===== config.mk =====
export PLATFORM = ihp-sg13g2
export DESIGN_NAME = isr_priority_resolver
export DESIGN_NICKNAME = d
export VERILOG_FILES = /design/src/rtl/isr_priority_resolver_pkg.sv /design/src/rtl/isr_priority_resolver_prio_encoder_rot.sv /design/src/rtl/isr_priority_resolver.sv
export SDC_FILE = /design/constraint.sdc
export NUM_CORES = 1
export LEC_CHECK = 0
export BUFFER_PORTS_ARGS = -buffer_cell sg13g2_buf_4
export CORE_MARGIN = 20
export CORE_UTILIZATION = 60
export CTS_BUF_LIST = sg13g2_buf_8
export CTS_CLUSTER_SIZE = 4
export DETAILED_ROUTE_END_ITERATION = 12
export PLACE_DENSITY = 0.85
export SLEW_MARGIN = 40
export SYNTH_ARGS = -nofsm -noshare
export SYNTH_HDL_FRONTEND = slang
export SYNTH_SLANG_ARGS = --single-unit

===== constraint.sdc =====
create_clock -name clk -period 5.3 [get_ports clk]
set_input_delay 0.795 -clock clk [delete_from_list [all_inputs] [get_ports clk]]
set_output_delay 0.795 -clock clk [all_outputs]
set_load 0.03 [all_outputs]

===== src/rtl/isr_priority_resolver_pkg.sv =====
// rtl/isr_priority_resolver_pkg.sv - shared types and constants for the interrupt priority resolver
package isr_priority_resolver_pkg;

   localparam int         NUM_IR         = 8;
   localparam logic [2:0] SPURIOUS_LEVEL = 3'd7;
   localparam logic [2:0] LP_RESET       = 3'd7;

   typedef enum logic [1:0] {
      IDLE = 2'd0,
      ACK1 = 2'd1,
      ACK2 = 2'd2
   } ack_state_t;

   // Rank of a level under lowest-priority pointer lp: 0 is the highest priority.
   function automatic logic [2:0] prio_rank(input logic [2:0] level, input logic [2:0] lp);
      return level - lp - 3'd1;
   endfunction

endpackage


===== src/rtl/isr_priority_resolver_prio_encoder_rot.sv =====
// rtl/isr_priority_resolver_prio_encoder_rot.sv - rotated priority encoder, search starts at lp+1
module prio_encoder_rot
   import isr_priority_resolver_pkg::*;
(
   input  logic [NUM_IR-1:0] vector,
   input  logic [2:0]        lp,
   output logic              found,
   output logic [2:0]        level
);

   logic [2:0] idx;

   // Walk from lowest to highest priority so the highest-priority hit is written last.
   always_comb begin
      found = 1'b0;
      level = SPURIOUS_LEVEL;
      idx   = lp;
      for (int i = NUM_IR; i >= 1; i--) begin
         idx = lp + 3'(i);
         if (vector[idx]) begin
            found = 1'b1;
            level = idx;
         end
      end
   end

endmodule


===== src/rtl/isr_priority_resolver.sv =====
// rtl/isr_priority_resolver.sv - in-service/priority resolver with INTA handshake; ISR_AUTO_EOI_EN enables auto EOI
module isr_priority_resolver
   import isr_priority_resolver_pkg::*;
#(
   parameter logic [4:0] VECTOR_BASE = 5'b00001
)
(
   input  logic        clk,
   input  logic        rst_n,
   input  logic [7:0]  irr,
   input  logic [7:0]  imr,
   input  logic        inta_n,
   input  logic        eoi_valid,
   input  logic        eoi_specific,
   input  logic [2:0]  eoi_level,
   input  logic        rotate_en,
   output logic        int_out,
   output logic [7:0]  isr,
   output logic [7:0]  irr_clear,
   output logic        vector_valid,
   output logic [7:0]  vector
);

   ack_state_t state_q, state_d;
   logic       inta_q;
   logic       ack_edge;
   logic       enter_ack1;
   logic       enter_ack2;
   logic [2:0] lp_q;
   logic [2:0] lp_d;
   logic [2:0] lp_eff;
   logic [2:0] level_q;
   logic [7:0] eligible;
   logic       req_found;
   logic [2:0] req_level;
   logic       isr_found;
   logic [2:0] isr_level;
   logic [7:0] set_mask;
   logic [7:0] clr_mask;
   logic       int_out_d;
`ifdef ISR_AUTO_EOI_EN
   logic       spurious_q;
`endif

   // Fixed mode is rotating mode with the pointer parked at 7, so IR0 leads.
   assign lp_eff   = rotate_en ? lp_q : LP_RESET;
   assign eligible = irr & ~imr;
   assign ack_edge = inta_q & ~inta_n;

   prio_encoder_rot u_req_enc (
      .vector (eligible),
      .lp     (lp_eff),
      .found  (req_found),
      .level  (req_level)
   );

   prio_encoder_rot u_isr_enc (
      .vector (isr),
      .lp     (lp_eff),
      .found  (isr_found),
      .level  (isr_level)
   );

   // State register and acknowledge history.
   always_ff @(posedge clk or negedge rst_n) begin
      if (!rst_n) begin
         state_q <= IDLE;
         inta_q  <= 1'b1;
      end else begin
         state_q <= state_d;
         inta_q  <= inta_n;
      end
   end

   // Next-state logic: edges in ACK2 are ignored, ACK2 always lasts one cycle.
   always_comb begin
      state_d    = state_q;
      enter_ack1 = 1'b0;
      enter_ack2 = 1'b0;
      case (state_q)
         IDLE: begin
            if (ack_edge) begin
               state_d    = ACK1;
               enter_ack1 = 1'b1;
            end
         end
         ACK1: begin
            if (ack_edge) begin
               state_d    = ACK2;
               enter_ack2 = 1'b1;
            end
         end
         ACK2:    state_d = IDLE;
         default: state_d = IDLE;
      endcase
   end

   // In-service set/clear masks and pointer update; clears see the pre-cycle isr, set wins.
   always_comb begin
      set_mask = 8'h00;
      clr_mask = 8'h00;
      lp_d     = lp_q;
      if (enter_ack1 && req_found) begin
         set_mask[req_level] = 1'b1;
      end
`ifdef ISR_AUTO_EOI_EN
      if (state_q == ACK2 && !spurious_q && isr[level_q]) begin
         clr_mask[level_q] = 1'b1;
         if (rotate_en) begin
            lp_d = level_q;
         end
      end
`endif
      if (eoi_valid) begin
         if (eoi_specific) begin
            if (isr[eoi_level]) begin
               clr_mask[eoi_level] = 1'b1;
               if (rotate_en) begin
                  lp_d = eoi_level;
               end
            end
         end else if (isr_found) begin
            clr_mask[isr_level] = 1'b1;
            if (rotate_en) begin
               lp_d = isr_level;
            end
         end
      end
   end

   // Request the CPU only in IDLE and only when the winner outranks everything in service.
   always_comb begin
      int_out_d = 1'b0;
      if (state_q == IDLE && !ack_edge && req_found) begin
         if (!isr_found) begin
            int_out_d = 1'b1;
         end else if (prio_rank(req_level, lp_eff) < prio_rank(isr_level, lp_eff)) begin
            int_out_d = 1'b1;
         end
      end
   end

   // In-service register and lowest-priority pointer.
   always_ff @(posedge clk or negedge rst_n) begin
      if (!rst_n) begin
         isr  <= 8'h00;
         lp_q <= LP_RESET;
      end else begin
         isr  <= (isr & ~clr_mask) | set_mask;
         lp_q <= lp_d;
      end
   end

   // Registered outputs and the level frozen at the first acknowledge.
   always_ff @(posedge clk or negedge rst_n) begin
      if (!rst_n) begin
         int_out      <= 1'b0;
         irr_clear    <= 8'h00;
         vector_valid <= 1'b0;
         vector       <= 8'h00;
         level_q      <= 3'd0;
      end else begin
         int_out      <= int_out_d;
         irr_clear    <= set_mask;
         vector_valid <= enter_ack2;
         if (enter_ack1) begin
            level_q <= req_found ? req_level : SPURIOUS_LEVEL;
         end
         if (enter_ack2) begin
            vector <= {VECTOR_BASE, level_q};
         end
      end
   end

`ifdef ISR_AUTO_EOI_EN
   // Remember a spurious grant so auto EOI does not clear a genuine IR7.
   always_ff @(posedge clk or negedge rst_n) begin
      if (!rst_n) begin
         spurious_q <= 1'b0;
      end else if (enter_ack1) begin
         spurious_q <= !req_found;
      end
   end
`endif

endmodule


==> results by group <==
Run status
  • Status: completed

GRT
  • Metal4 Usage GRT: 0.00471
  • GR Layer Usage Metal2: 0.248
  • GRT Residual Overflow: 0
  • First-pass GRT wire length: 23300 µm
  • Metal3 Use GR: 0.135
  • Vias in the first global route: 3540
  • Busiest layer in global routing: Metal2
  • Antenna violations before repair: 0
  • Largest net degree at the start of global routing: 9
  • Total routing usage reported by global routing: 0.0933

Clocking
  • Hold buffers post-CTS: 0
  • CTS tree: built
  • Post-CTS Setup Bufs: 0
  • Max Root-Sink Buffers: 2
  • Clock root cell: buf_8
  • CTS resizes: 0
  • H-tree depth reported by CTS: 3
  • Clock slew at reported path FFs: 0.02 ns
  • Worst skew pair latency: 0.16 ns
  • CTS Sinks: 31
  • CTS Buf Count: 9

Timing
  • Clk_skew: 0.00164 ns
  • Worst slew margin: 0.802
  • Fmax: 303 MHz
  • Tcrit/Tclk final: 0.623
  • Setup TNS: 0 ns
  • Final setup fails: 0
  • Hold Violations, Final: 0
  • Worst Max-Slew Pin Slew: 0.496 ns
  • Hold slack: 0.299 ns
  • Final worst slack: 2.00 ns
  • Final min period: 3.30 ns
  • Max-fanout violation count: 0
  • Final Max Tran Viols: 0
  • RSZ-0062 raised after global routing: false

Cells and area
  • Layout Nets: 527
  • Fin util: 0.678
  • Fraction of layout cells with a size suffix above 1: 0.128
  • Synth-to-layout area growth: 7.05%
  • Antenna cells: 0
  • Register area: 0.00152 mm²
  • Filler Cell Count: 545
  • Design area: 0.00741 mm²
  • Multi-input logic area: 0.00466 mm²

Drt
  • Routed WL per cell: 29.8 µm
  • DR WL Metal4: 1080 µm
  • Drt drc: 0
  • Vias/cell: 7.41
  • DR iter-0 viols: 311
  • DRT Metal2 WL: 7630 µm
  • Post-route antenna net violation count: 0
  • Final wirelength: 14900 µm
  • Initial DRT Pass Iterations: 4
  • DR vias: 3711
  • Metal3 wire length: 6220 µm

Pwr
  • Lkg Pwr: 267 nW
  • VDD IR max: 2.39 mV
  • P per Cell Area: 273 mW/mm²

Floorplan
  • Die area: 0.0217 mm²
  • CORE AREA: 0.0109 mm²
  • FP Rows: 27
  • Well Taps: 0
  • Die Y: 147 µm
  • I/O pin count: 51
  • Starting Density: 0.633
  • Die Span X: 147 µm

Yosys
  • Post-synth cell types: 34
  • #FFs+latches synth: 31
  • Avg Synthesized Cell Area: 15.1 µm²
  • Post-Syn Area: 0.00692 mm²
  • Synth warn: 1
  • Synth Instances: 459
  • Seq/Total Area, Yosys: 0.220

Placed design
  • Dpl cell area: 0.00719 mm²
  • Global placement routability congestion: 0.516
  • DP HPWL: 12100 µm
  • Placement Setup Slack: 1.92 ns
  • PortBufs: 46

Critical path
  • WS Path Type: in2reg
  • Setup crit end kind: flop
  • CP required: 5.34 ns
  • Worst Setup SP: rotate_en
  • Worst reg2reg startpoint: lp_q[1]
  • Worst EP arrival: 3.35 ns
  • Worst Path Max Fanout: 8
  • CP startpoint kind: input port

Run
  • Total of max-cap violations: 0

Hold path
  • HP Class: reg2reg
  • Hold Crit Start: inta_q
## critical path, stage by stage
cell and delay [ns]:
buf_4 0.06, buf_1 0.14, and2_1 0.23, buf_1 0.30, mux4_1 0.35, mux2_1 0.18, a21oi_1 0.10, o21ai_1 0.10
a221oi_1 0.38, xnor2_1 0.20, a21o_1 0.15, a22oi_1 0.09, nor3_1 0.18, nor4_2 0.08
## cells in the mapped netlist
| cell | count | share of area |
|---|---|---|
| mux4_1 | 25 | 0.14 |
| a221oi_1 | 8 | 0.017 |
| and2_1 | 14 | 0.018 |
| and3_1 | 8 | 0.015 |
| nand3_1 | 6 | 0.0079 |
| buf_4 | 6 | 0.013 |
| nor2_1 | 39 | 0.041 |
| and4_1 | 1 | 0.0021 |
| nand2_2 | 2 | 0.0031 |
| a21o_1 | 16 | 0.029 |
| nand3b_1 | 6 | 0.011 |
| nor2b_1 | 14 | 0.018 |
| mux2_2 | 3 | 0.0087 |
| nand4_1 | 2 | 0.0031 |
| dfrbpq_1 | 31 | 0.22 |
| buf_1 | 17 | 0.018 |
| buf_8 | 14 | 0.048 |
| nor4_2 | 3 | 0.0094 |
| xor2_1 | 3 | 0.0063 |
| nor2_2 | 1 | 0.0016 |
| a22oi_1 | 11 | 0.017 |
| mux2_1 | 48 | 0.13 |
| inv_1 | 14 | 0.011 |
| o21ai_1 | 43 | 0.056 |
| nor3_1 | 9 | 0.012 |
| nand2b_1 | 16 | 0.021 |
| or4_1 | 1 | 0.0021 |
| buf_2 | 13 | 0.017 |
| nor4_1 | 7 | 0.011 |
| xnor2_1 | 6 | 0.013 |
| nand2_1 | 28 | 0.029 |
| or2_1 | 13 | 0.017 |
| a21oi_1 | 30 | 0.039 |
| tielo | 1 | 0.0010 |
## cell usage in the layout (no fill, tap or decap), types with 7 or more instances in the layout
cell / count
mux2_1: 48
buf_4: 46
o21ai_1: 43
nor2_1: 39
buf_1: 33
dfrbpq_1: 31
a21oi_1: 30
nand2_1: 28
mux4_1: 25
nand2b_1: 16
a21o_1: 16
inv_1: 15
and2_1: 14
nor2b_1: 14
or2_1: 13
a22oi_1: 11
nor3_1: 9
buf_8: 9
a221oi_1: 8
and3_1: 8
nor4_1: 7
## state kept, by name, summed over array words and instances, names as in the netlist
signal and flops:
inta_q 1, vector_valid 1, lp_q 3, isr 8, state_q 2, int_out 1
irr_clear 8, level_q 3, vector 4
## layer usage
layer	vias up	share of wire
Metal5	-	0.00060
Metal3	204	0.42
Metal4	2	0.072
Metal1	1778	-
Metal2	1727	0.51
## metrics by stage
step           std cells  power [mW]
6_report             501        2.02
5_1_grt              501        2.13
4_1_cts              501        2.00
3_5_place_dp         491        1.80
3_3_place_gp         491        1.76
2_1_floorplan        462        1.60
## report_power, final
part | total [mW] | switching (mW) | internal, mW
logic | 1.35 | 0.731 | 0.618
registers | 0.486 | 0.0655 | 0.420
clock network | 0.188 | 0.0629 | 0.125
total | 2.02 | 0.859 | 1.16
## final timing paths
path	to	slack [ns]	cells past startpoint
setup reg to reg	int_out	2.41	15
setup / recovery	int_out	2.00	14
hold reg to reg	state_q[1]	0.30	1
hold / removal	state_q[1]	0.30	1
min in group asynchronous	vector_valid	0.81	1
max in group asynchronous	irr_clear[6]	3.95	3
## cell type report
type	count	share of cell area
clock inverters	1	0.000735
tie cells	4	0.00392
clock buffers	9	0.0287
multi-input cells	363	0.629
repair buffers	79	0.122
inverters	14	0.0103
flip-flops and latches	31	0.205
## logic make-up after synthesis
family          after synthesis  synth area share
simple gates                170             0.223
compound gates              108             0.159
mux                          76             0.272
buf+inv                      64             0.106
flops                        31             0.220
xor+xnor                      9            0.0189
other cells                   1           0.00105
(Power assumes the default switching activity.)
